<file path="config.mk">
export PLATFORM = asap7
export DESIGN_NAME = rtc_bus_master
export DESIGN_NICKNAME = d
export VERILOG_FILES = /design/src/rtl/rtc_bus_master.sv
export SDC_FILE = /design/constraint.sdc
export NUM_CORES = 1
export LEC_CHECK = 0
export ABC_CLOCK_PERIOD_IN_PS = 270
export BUFFER_PORTS_ARGS = -buffer_cell BUFx2_ASAP7_75t_R
export CAP_MARGIN = 20
export CORE_MARGIN = 2
export CORE_UTILIZATION = 58
export CORNER = BC
export DETAILED_ROUTE_END_ITERATION = 10
export GPL_TIMING_DRIVEN = 1
export PLACE_DENSITY = 0.82
export SYNTH_ARGS = -nofsm -noshare
export SYNTH_HDL_FRONTEND = slang
export SYNTH_SLANG_ARGS = --single-unit
</file>
<file path="constraint.sdc">
# times in ps, capacitances in fF
create_clock -name clk_i -period 270 [get_ports clk_i]
set_input_delay 27 -clock clk_i [delete_from_list [all_inputs] [get_ports clk_i]]
set_output_delay 27 -clock clk_i [all_outputs]
set_load 5 [all_outputs]
</file>
<file path="src/rtl/rtc_bus_master.sv">
// rtc_bus_master: autonomous initiator that loads or coherently reads the slot RTC over its nibble bus
//   clk_i, reset_n           : 25 MHz clock, asynchronous active-low reset
//   set_req_i / read_req_i   : one-clock request pulses (set wins when both arrive together)
//   time_set_i / time_o      : 13 BCD nibbles, MSB = register 2 ... LSB = register E
//   busy_o, done_o, err_o    : sequence status, completion pulse, read retries exhausted
//   bus_cs_o, bus_addr_o, bus_rw_n_o, bus_db_o, bus_db_i, bus_ph2_o : RTC register interface
module rtc_bus_master #(
  parameter int PHASE_CLKS = 4,
  parameter int MAX_RETRY  = 3
) (
  input  logic        clk_i,
  input  logic        reset_n,
  input  logic        set_req_i,
  input  logic        read_req_i,
  input  logic [51:0] time_set_i,
  output logic [51:0] time_o,
  output logic        busy_o,
  output logic        done_o,
  output logic        err_o,
  output logic        bus_cs_o,
  output logic [3:0]  bus_addr_o,
  output logic        bus_rw_n_o,
  output logic [7:0]  bus_db_o,
  input  logic [7:0]  bus_db_i,
  output logic        bus_ph2_o
);
  localparam int RW = MAX_RETRY > 0 ? $clog2(MAX_RETRY + 1) : 1;
  localparam logic [3:0] PH_LAST = 4'(PHASE_CLKS - 1);
  localparam logic [RW-1:0] RETRY_MAX = RW'(MAX_RETRY);
  typedef enum logic [2:0] {IDLE, ACCESS_LO, ACCESS_HI, GAP, DONE} state_t;
  state_t r_state, w_next;
  logic [3:0] r_ph, r_idx, r_ref;
  logic [RW-1:0] r_retry;
  logic r_is_rd, r_err;
  logic [51:0] r_set, r_shadow, r_time;
  logic w_req, w_ph_end, w_last_acc, w_match, w_final;
  logic [3:0] w_addr, w_nib;
  logic [7:0] w_db;
  logic w_unused;
  assign w_unused = &{1'b0, bus_db_i[7:4]};
  assign w_req = set_req_i | read_req_i;
  assign w_ph_end = r_ph == PH_LAST;
  assign w_nib = bus_db_i[3:0];
  assign w_last_acc = r_idx == (r_is_rd ? 4'd14 : 4'd13);
  assign w_match = w_nib == r_ref;
  // the sweep ends once seconds are stable, writes always end, and a read gives up at the retry limit
  assign w_final = w_last_acc && (!r_is_rd || w_match || r_retry == RETRY_MAX);
  // read sweep: reference seconds-ones, registers 2..E, then a closing re-read of seconds-ones
  assign w_addr = r_is_rd ? ((r_idx == 4'd0 || r_idx == 4'd14) ? 4'hE : r_idx + 4'd1)
                          : (r_idx == 4'd13 ? 4'h0 : r_idx + 4'd2);
  assign w_db = r_is_rd ? 8'h00 : (r_idx == 4'd13 ? 8'h80 : {4'h0, r_set[51:48]});
  assign time_o = r_time;
  assign err_o = r_err;
  always_comb begin
    w_next = r_state;
    busy_o = r_state != IDLE;
    done_o = r_state == DONE;
    bus_cs_o = 1'b0;
    bus_ph2_o = 1'b0;
    bus_rw_n_o = 1'b1;
    bus_addr_o = 4'h0;
    bus_db_o = 8'h00;
    case (r_state)
      IDLE: w_next = w_req ? ACCESS_LO : IDLE;
      ACCESS_LO: begin
        w_next = w_ph_end ? ACCESS_HI : ACCESS_LO;
        bus_cs_o = 1'b1;
        bus_rw_n_o = r_is_rd;
        bus_addr_o = w_addr;
        bus_db_o = w_db;
      end
      ACCESS_HI: begin
        w_next = w_ph_end ? (w_final ? DONE : GAP) : ACCESS_HI;
        bus_cs_o = 1'b1;
        bus_ph2_o = 1'b1;
        bus_rw_n_o = r_is_rd;
        bus_addr_o = w_addr;
        bus_db_o = w_db;
      end
      GAP: begin
        w_next = ACCESS_LO;
        bus_addr_o = w_addr;
        bus_db_o = w_db;
      end
      DONE: begin
        w_next = IDLE;
        bus_addr_o = w_addr;
        bus_db_o = w_db;
      end
      default: w_next = IDLE;
    endcase
  end
  always_ff @(posedge clk_i or negedge reset_n) begin
    if (!reset_n) r_state <= IDLE;
    else r_state <= w_next;
  end
  always_ff @(posedge clk_i or negedge reset_n) begin
    if (!reset_n) begin
      r_ph <= 4'd0;
      r_idx <= 4'd0;
      r_ref <= 4'd0;
      r_retry <= '0;
      r_is_rd <= 1'b0;
      r_err <= 1'b0;
      r_set <= '0;
      r_shadow <= '0;
      r_time <= '0;
    end else begin
      if (r_state == IDLE && w_req) begin
        r_is_rd <= !set_req_i;
        r_set <= time_set_i;
        r_err <= 1'b0;
        r_idx <= 4'd0;
        r_retry <= '0;
        r_ph <= 4'd0;
      end
      if (r_state == ACCESS_LO || r_state == ACCESS_HI) r_ph <= w_ph_end ? 4'd0 : r_ph + 4'd1;
      if (r_state == ACCESS_HI && w_ph_end && r_is_rd) begin
        if (r_idx == 4'd0) r_ref <= w_nib;
        else if (w_last_acc) r_shadow[3:0] <= w_nib;
        else r_shadow <= {r_shadow[47:0], w_nib};
        if (w_final) begin
          r_time <= {r_shadow[51:4], w_nib};
          r_err <= !w_match;
        end
      end
      // GAP only follows a non-final access, so reaching it on the last access means a retry
      if (r_state == GAP) begin
        r_set <= {r_set[47:0], 4'h0};
        r_idx <= w_last_acc ? 4'd0 : r_idx + 4'd1;
        if (w_last_acc && r_retry != RETRY_MAX) r_retry <= r_retry + RW'(1);
      end
    end
  end
endmodule

</file>
==> results of run 1 <==
[power by group]
part	total [uW]	internal (uW)	switching [uW]
logic	1350	639	712
clock network	872	453	418
registers	1440	1220	213
[routing by layer]
| layer | global-route usage [%] | routed length [um] | vias to the layer above |
|---|---|---|---|
| M1 | - | - | 3299 |
| M2 | 20.55 | 861 | 4923 |
| M3 | 20.21 | 1393 | 765 |
| M4 | 3.063 | 327 | 108 |
| M5 | 2.823 | 104 | 0 |
| M6 | 0 | 0 | 0 |
| M7 | 0 | 0 | - |
[per-stage QoR]
stage | cell area, um^2 | std cells | setup WS, ps
after global placement | 139.3 | 1161 | 37.92
after floorplan | 129.2 | 967 | 52.92
final | 155.6 | 1323 | 10.05
after detailed placement | 139.3 | 1161 | 37.09
after global routing | 155.6 | 1323 | 3.125
after CTS | 155.2 | 1319 | 7.406
[state kept, by name (all words and copies together), names as in the netlist]
register and flops:
r_ref 4, err_o 1, r_is_rd 1, r_state 3, r_shadow 52, r_set 52
r_idx 4, time_o 52, r_ph 4, r_retry 2
[synthesized netlist by cell type (all sizes together)]
cell type | count | share of area [%]
AO221 | 9 | 1.1
OA211 | 4 | 0.38
OAI21 | 2 | 0.19
AND2 | 9 | 0.65
AO21 | 71 | 5.1
DFFASRHQN | 175 | 55
XNOR2 | 6 | 0.79
OR3 | 15 | 1.1
OA21 | 65 | 5.5
OR2 | 4 | 0.29
AOI211 | 1 | 0.14
NAND2 | 6 | 0.43
AND4 | 5 | 0.42
AND3 | 58 | 4.2
TIEHI | 1 | 0.036
BUF | 64 | 4.2
INV | 119 | 4.3
AO32 | 2 | 0.19
OR5 | 1 | 0.096
TIELO | 1 | 0.036
NOR2 | 31 | 2.3
AOI21 | 97 | 9.3
XOR2 | 1 | 0.13
OR4 | 3 | 0.25
AO22 | 41 | 4.4
[tightest hold or removal path: cells and delay by family]
kind / cells / cell delay (ps)
AO/OA/AOI/OAI: 1 / 14
buffers and inverters: 3 / 39
[repair_timing]
item | CTS | global route
hold buffers | 119 | 1
setup buffers | 7 | 3
gates resized for setup | 1 | 0
setup endpoints to repair | 6 | 2
endpoints found under the hold margin | 109 | 1
[cell families after synthesis]
group           count (synthesis)
buf+inv                       183
compound gates                292
other cells                     2
flops                         175
xor+xnor                        7
simple gates                  132
[area by class of cell]
type	instances	area (um^2)
Clock inverter	12	2.581
Fill cell	925	50.71
Tap cell	106	3.091
Multi-Input combinational cell	431	44.89
Sequential cell	175	66.34
Tie cell	178	7.786
Inverter	119	5.234
Timing Repair Buffer	282	21.68
Clock buffer	20	4.010
[final timing paths]
path / startpoint / endpoint / cells after the start / slack [ps]
worst max-delay path: r_state[1] / bus_db_o[1] / 6 / 10
worst min-delay path: bus_db_i[2] / r_ref[2] / 4 / 3
worst max register to register: r_ph[1] / r_shadow[15] / 6 / 28
worst min register to register: r_shadow[51] / time_o[51] / 1 / 40
max in group asynchronous: reset_n / r_shadow[31] / 5 / 195
min in group asynchronous: reset_n / err_o / 4 / 7
==> results.sh, run 1 <==
export IMPL_hold_viol_final=0
export IMPL_yosysSeqAreaShare_pct=54.59
export IMPL_worstPathArrival_ps=233
export IMPL_io_buffer_count=126
export IMPL_cts_tree="built"
export IMPL_drv_cap=0
export IMPL_grt_pass1_vias=8448
export IMPL_dr_first_iter_drc_count=292
export IMPL_firstDrtPassIters=4
export IMPL_die_h_um=18.47
export IMPL_cp_cell_sequence="AND2x2 -> XNOR2x2 -> NAND2x1 -> AO21x1 -> NOR2x1 -> BUFx2"
export IMPL_rsz0062_at_grt="false"
export IMPL_cts_clk_slew_worst_paths_ps=16
export IMPL_numCtsBuffers=17
export IMPL_synth_comb_area_leader="compound AO/OA/AOI/OAI gates"
export IMPL_powerDensity_nw_per_um2=23510
export IMPL_synth_seq_cells=175
export IMPL_hpwlAfterDp_um=1706
export IMPL_crit_slowest_cell="DFFASRHQNx1"
export IMPL_ant_nets=0
export IMPL_fin_skew_ps=5.454
export IMPL_via_count=9095
export IMPL_crit_fanout=6
export IMPL_core_um2=206.3
export IMPL_max_stage_delay_ps=43
export IMPL_yosys_area_share_xor_xnor_pct=0.9238
export IMPL_finalMaxSlewViolations=0
export IMPL_grt_pass1_wl_um=4317
export IMPL_htreeDepth=4
export IMPL_final_nets=1268
export IMPL_cp_num_buf_inv=1
export IMPL_die_area_um2=341.3
export IMPL_synthesis_area_um2=121.5
export IMPL_hold_class="primary input to flip-flop"
export IMPL_yosys_cell_types_count=29
export IMPL_startpoint_type="flip-flop"
export IMPL_drive_above_1_share_pct=33.44
export IMPL_syn2layout_area_growth_pct=28.05
export IMPL_slew_headroom_pct=69.61
export IMPL_ir_drop_mv=8.354
export IMPL_synth_simple_area_share_pct=9.670
export IMPL_clock_root_buffer="BUFx4"
export IMPL_utilization_pct=75.42
export IMPL_grtUsageTotal_pct=9.552
export IMPL_yosys_warnings=1
export IMPL_fmax_mhz=3847
export IMPL_fin_crit_sh_pct=96.28
export IMPL_crit_family="flip-flops"
export IMPL_drc_errors=0
export IMPL_boundaryPins=134
export IMPL_gr_total_overflow=0
export IMPL_die_x_um=18.47
export IMPL_avgSynthCellArea_um2=0.1536
export IMPL_viasPerCell=6.875
export IMPL_path_class="flip-flop to output pin"
export IMPL_synth_fa_ha_area_share_pct=0
export IMPL_routed_wirelength_um=2687
export IMPL_p_leak_uw=0.08013
export IMPL_num_rows=53
export IMPL_worst_setup_path_end_kind="output pin"
export IMPL_grt_max_degree=57
export IMPL_initial_core_util_pct=58.90
export IMPL_syn_inst=791
export IMPL_status="complete, no violations"
export IMPL_cts_sinks=175
export IMPL_min_period_ps=260.0
export IMPL_gp_routability_congestion=0.5678
export IMPL_cts_buffer_depth=2
export IMPL_worst_slew_pin_slew_ps=97.24
export IMPL_clk_latency_ps=64
export IMPL_fin_tns_setup_ps=0
export IMPL_avgRoutedWirePerCell_um=2.031
export IMPL_finalPower_uw=3658
export IMPL_synth_compound_gate_area_share_pct=26.30
export IMPL_hold_slack_ps=3.051
export IMPL_final_common_cell="BUFx2"
export IMPL_n_antenna_cell=0
export IMPL_setup_viol=0
export IMPL_final_cell_mix="BUFx2, DFFASRHQNx1, TIEHIx1"
export IMPL_cp_data_required_time_ps=243
Note: power is estimated with default switching activity, not from simulation.
==> run 2: changes to the inputs <==
CORE_MARGIN = not set   (was 2)
==> run 2 against run 1 <==
Effect of this change: the flow now finishes with violations (setup timing); wire length down 7.1%; combinational power down 4%; clock power down 2.5%; critical path depth unchanged; sequential cell count unchanged; die area down 20%; core utilization down 1.4 points.
==> results.sh, run 2 (same netlist as run 1, synthesis figures left out) <==
export IMPL_status="complete, but fails checks"
export IMPL_violations="setup timing"
export IMPL_drc_errors=0
export IMPL_setup_viol=4
export IMPL_io_buffer_count=126
export IMPL_pwr_share_clk_pct=23.7
export IMPL_finalPower_uw=3589
export IMPL_powerDensity_nw_per_um2=23500
export IMPL_wl_m4_um=257
export IMPL_fin_tns_setup_ps=-4.919
export IMPL_die_x_um=16.47
export IMPL_initial_core_util_pct=58.90
export IMPL_startpoint_type="flip-flop"
export IMPL_final_cell_mix="BUFx2, DFFASRHQNx1, TIEHIx1"
export IMPL_m3_length_um=1349
export IMPL_slew_headroom_pct=60.82
export IMPL_gr_total_overflow=0
export IMPL_routed_wirelength_um=2497
export IMPL_grt_pass1_vias=8110
export IMPL_die_area_um2=271.4
export IMPL_fmax_mhz=3678
export IMPL_fin_skew_ps=4.640
export IMPL_viasPerCell=6.833
export IMPL_cts_tree="built"
export IMPL_num_rows=53
export IMPL_finalMaxSlewViolations=0
export IMPL_die_h_um=16.47
export IMPL_drive_above_1_share_pct=32.33
export IMPL_grt_pass1_wl_um=3919
export IMPL_p_switching_uw=1295
export IMPL_final_seq_area_um2=66.34
export IMPL_cts_buffer_depth=2
export IMPL_fill_cells=969
export IMPL_final_common_cell="BUFx2"
export IMPL_combPwrFrac_pct=36.0
export IMPL_wl_m2_um=815
export IMPL_path_class="flip-flop to flip-flop"
export IMPL_htreeDepth=4
export IMPL_worstPathArrival_ps=319
export IMPL_cp_data_required_time_ps=317
export IMPL_gp_routability_congestion=0.5545
export IMPL_clock_root_buffer="BUFx4"
export IMPL_min_period_ps=271.9
export IMPL_drv_cap=0
export IMPL_boundaryPins=134
export IMPL_internal_power_uw=2294
export IMPL_ir_drop_mv=8.625
export IMPL_crit_fanout=48
export IMPL_rsz0062_at_grt="false"
export IMPL_via_count=8903
export IMPL_grt_max_degree=63
export IMPL_cts_sinks=175
export IMPL_multi_input_area_um2=44.89
export IMPL_grtUsageTotal_pct=11.12
export IMPL_numCtsBuffers=17
export IMPL_syn2layout_area_growth_pct=25.71
export IMPL_seq_power_share_pct=40.3
export IMPL_switching_share_pct=36.08
export IMPL_worst_setup_path_end_kind="flip-flop"
export IMPL_core_um2=206.3
export IMPL_n_antenna_cell=0
export IMPL_firstDrtPassIters=4
export IMPL_fin_crit_sh_pct=100.7
export IMPL_cts_clk_slew_worst_paths_ps=15
export IMPL_final_nets=1249
export IMPL_hold_viol_final=0
export IMPL_avgRoutedWirePerCell_um=1.916
export IMPL_clk_latency_ps=64
export IMPL_worst_slack_ps=-1.866
export IMPL_worst_slew_pin_slew_ps=125.4
export IMPL_rrSetupSlack_ps=-2
export IMPL_dr_first_iter_drc_count=294
export IMPL_p_leak_uw=0.07815
export IMPL_hold_class="primary input to async pin"
export IMPL_ant_nets=0
export IMPL_hpwlAfterDp_um=1533
## run 2: path summary, 6_finish.rpt
| path | cells past startpoint | from | endpoint |
|---|---|---|---|
| worst max-delay path | 6 | r_ph[1] | r_shadow[50] |
| worst min-delay path | 4 | reset_n | time_o[16] |
| worst max register to register | 6 | r_ph[1] | r_shadow[50] |
| worst min register to register | 1 | r_shadow[14] | time_o[14] |
| max in group asynchronous | 5 | reset_n | r_shadow[20] |
| min in group clk_i | 4 | time_set_i[6] | r_set[6] |
## run 2: cell type report
cell class                 instances  area share (%)
clock buffer                      21           2.777
clock inverter                    10          0.7158
inverter                         119           3.426
multi-input combinational        431           29.39
sequential                       175           43.42
tap                              106           2.023
tie                              178           5.096
timing repair buffer             263           13.15
## run 2: metal layers
| layer | track usage [%] | part of all wire (%) | vias to the layer above |
|---|---|---|---|
| M6 | 0 | 0 | 0 |
| M3 | 23.14 | 54 | 634 |
| M4 | 3.340 | 10 | 92 |
| M5 | 2.792 | 3.0 | 0 |
| M2 | 25.36 | 33 | 4917 |
| M7 | 0 | 0 | - |
| M1 | - | - | 3260 |
## run 2: power by group through the flow
| stage | sequential (uW) | combinational [uW] | clock [uW] |
|---|---|---|---|
| final | 1450 | 1290 | 850 |
| after detailed placement | 1470 | 1180 | 0 |
| after global routing | 1460 | 1340 | 881 |
| after CTS | 1440 | 1260 | 852 |
| after floorplan | 1420 | 1050 | 0 |
| after global placement | 1470 | 1170 | 0 |
## run 2: timing repair
action                                  CTS  global route
hold buffers                             99            12
resized for setup                         0             1
hold endpoints to repair                109            12
setup buffers                             5             0
endpoints found under the setup margin    5             1
## run 2: critical path, cell delays in order, from the launching register on
cell and delay [ps]:
DFFASRHQNx1 54, OR2x2 27, OR5x1 47, NOR2x2 33, NAND2x2 10, BUFx6f 24
AOI21x1 21
## run 2: through the flow
stage / hold WS (ps) / std cells / cell area (um^2) / utilization, % / worst slack, ps
after floorplan: 10.10 / 967 / 129.2 / - / 52.92
after global placement: 40.36 / 1156 / 138.9 / 67.32 / 29.93
after detailed placement: 40.12 / 1156 / 138.9 / 67.32 / 25.15
after CTS: 0.08152 / 1291 / 151.9 / 73.61 / 3.813
after global routing: 0.1062 / 1303 / 152.8 / 74.04 / 2.310
final: 1.268 / 1303 / 152.8 / 74.04 / -1.866
==> run 3: changes to the inputs <==
ABC_CLOCK_PERIOD_IN_PS = 218   (was 270)
CORE_UTILIZATION = 52   (was 58)
PLACE_DENSITY = 0.78   (was 0.82)
clock period = 218 ps   (was 270 ps; I/O delays follow)
==> run 3 against run 2 <==
Effect of this change: the flow still finishes with violations (setup timing); core utilization fell by 3.6 points; via count is 4.0% higher; first-iteration DRC count decreased by 37%.
==> results.sh, run 3 (same netlist as run 1, synthesis figures left out) <==
export IMPL_grtUsageTotal_pct=10.56
export IMPL_fin_crit_sh_pct=110.3
export IMPL_hpwlAfterDp_um=1604
export IMPL_initial_core_util_pct=52.78
export IMPL_violations="setup timing"
export IMPL_ir_drop_mv=9.532
export IMPL_internal_power_uw=3021
export IMPL_pre_cts_ws_ps=0.3821
export IMPL_clk_latency_ps=66
export IMPL_worst_setup_path_end_kind="output pin"
export IMPL_min_path_cells=5
export IMPL_cts_tree="built"
export IMPL_gr_total_overflow=0
export IMPL_rsz0062_at_grt="true"
export IMPL_dpl_cell_area_um2=140.8
export IMPL_htreeDepth=4
export IMPL_gp_routability_congestion=0.5305
export IMPL_status="complete, but fails checks"
export IMPL_boundaryPins=134
export IMPL_core_um2=230.2
export IMPL_grt_pass1_wl_um=4179
export IMPL_hold_viol_final=0
export IMPL_max_stage_delay_ps=51
export IMPL_seq_power_share_pct=37.7
export IMPL_clock_root_buffer="BUFx4"
export IMPL_drive_above_1_share_pct=37.40
export IMPL_startpoint_type="flip-flop"
export IMPL_pwr_share_clk_pct=22.0
export IMPL_cp_data_required_time_ps=196
export IMPL_path_class="flip-flop to output pin"
export IMPL_min_period_ps=240.5
export IMPL_avgRoutedWirePerCell_um=1.891
export IMPL_io_buffer_count=126
export IMPL_hold_slack_ps=4.111
export IMPL_cts_clk_slew_worst_paths_ps=17
export IMPL_grt_pass1_vias=8671
export IMPL_worstPathArrival_ps=219
export IMPL_crit_fanout=7
export IMPL_fmax_mhz=4159
export IMPL_syn2layout_area_growth_pct=33.50
export IMPL_p_switching_uw=1686
export IMPL_cts_sinks=175
export IMPL_powerDensity_nw_per_um2=29010
export IMPL_slew_headroom_pct=69.76
export IMPL_cp_cell_sequence="BUFx3 -> AO21x1 -> AND2x2 -> OA21x2 -> OA21x2 -> BUFx6f"
export IMPL_combPwrFrac_pct=40.3
export IMPL_drv_cap=0
export IMPL_firstDrtPassIters=4
export IMPL_final_cell_mix="BUFx2, DFFASRHQNx1, TIEHIx1"
export IMPL_switching_share_pct=35.82
export IMPL_routed_wirelength_um=2629
export IMPL_setup_viol=47
export IMPL_hold_class="primary input to flip-flop"
export IMPL_finalPower_uw=4707
export IMPL_ant_nets=0
export IMPL_die_area_um2=298.8
export IMPL_viasPerCell=6.661
export IMPL_dp_cells=1182
export IMPL_fin_skew_ps=6.861
export IMPL_finalMaxSlewViolations=0
export IMPL_crit_slowest_cell="DFFASRHQNx1"
export IMPL_cts_buffer_depth=2
export IMPL_worst_slew_pin_slew_ps=96.77
export IMPL_final_common_cell="BUFx2"
export IMPL_final_area_um2=162.2
export IMPL_r2r_cells=7
export IMPL_die_x_um=17.29
export IMPL_drc_errors=0
export IMPL_p_leak_uw=0.08955
export IMPL_dr_first_iter_drc_count=185
export IMPL_numCtsBuffers=17
export IMPL_n_antenna_cell=0
export IMPL_final_nets=1329
export IMPL_via_count=9259
export IMPL_num_rows=56
export IMPL_finalNonFillerCells=1390
export IMPL_grt_max_degree=41
export IMPL_worst_slack_ps=-22.46
export IMPL_cpMostUsedCell="OA21x2"
export IMPL_die_h_um=17.29
==> run 3: changes by cell type in the layout (fill, tap and decap cells not counted), moves of 3 or more <==
cell	delta
BUFx10	+3
BUFx12f	+3
BUFx2	+20
BUFx3	+38
BUFx6f	+14
==> run 3: power groups by stage <==
stage | Combinational [uW] | Clock [uW] | Sequential [uW]
5_1_grt | 1970 | 1080 | 1790
4_1_cts | 1780 | 1040 | 1770
3_3_place_gp | 1520 | 0 | 1800
2_1_floorplan | 1300 | 0 | 1760
6_report | 1900 | 1040 | 1770
3_5_place_dp | 1540 | 0 | 1810
==> run 3: final timing paths <==
path                                      end           start  slack (ps)
worst min register to register     time_o[49]    r_shadow[49]          38
min in group asynchronous           r_set[15]         reset_n           9
worst min-delay path                r_set[19]  time_set_i[19]           4
max in group asynchronous           r_set[33]         reset_n         162
worst max register to register     time_o[39]        r_ref[1]         -10
worst max-delay path            bus_addr_o[2]        r_idx[3]         -22
==> run 3: repair_timing <==
item,CTS,global route
gates resized for setup,24,49
setup buffers,15,14
hold endpoints to repair,92,0
endpoints found under the setup margin,12,128
gates cloned,0,7
hold buffers,141,0
pin swaps,4,13
==> run 3: stage by stage <==
stage                     util, %  TNS, ps
after floorplan                 -        0
after global placement      61.16        0
after detailed placement    61.16        0
after CTS                   68.90   -160.8
after global routing        70.46   -594.9
final                       70.46   -435.7
==> run 3: worst max-delay path, delay by kind of cell (launching register included) <==
family	cells	cell delay, ps
compound gates	3	50
buf+inv	2	38
flops	1	51
simple gates	1	14
==> run 3: layout make-up <==
type | count | area, um^2
well taps | 112 | 3.266
clock buffers | 20 | 3.907
clock inverters | 12 | 1.793
tie cells | 178 | 7.786
fillers | 1055 | 68.02
repair buffers | 343 | 28.58
multi-input cells | 431 | 45.33
flip-flops and latches | 175 | 66.34
inverters | 119 | 5.234
==> run 3: metal layers <==
| metal | routed length, um | GRT usage (%) | vias to the layer above |
|---|---|---|---|
| M6 | 0 | 0 | 0 |
| M1 | - | - | 3421 |
| M5 | 65 | 2.426 | 0 |
| M3 | 1379 | 22.41 | 649 |
| M2 | 898 | 23.82 | 5102 |
| M4 | 285 | 3.060 | 87 |
| M7 | 0 | 0 | - |
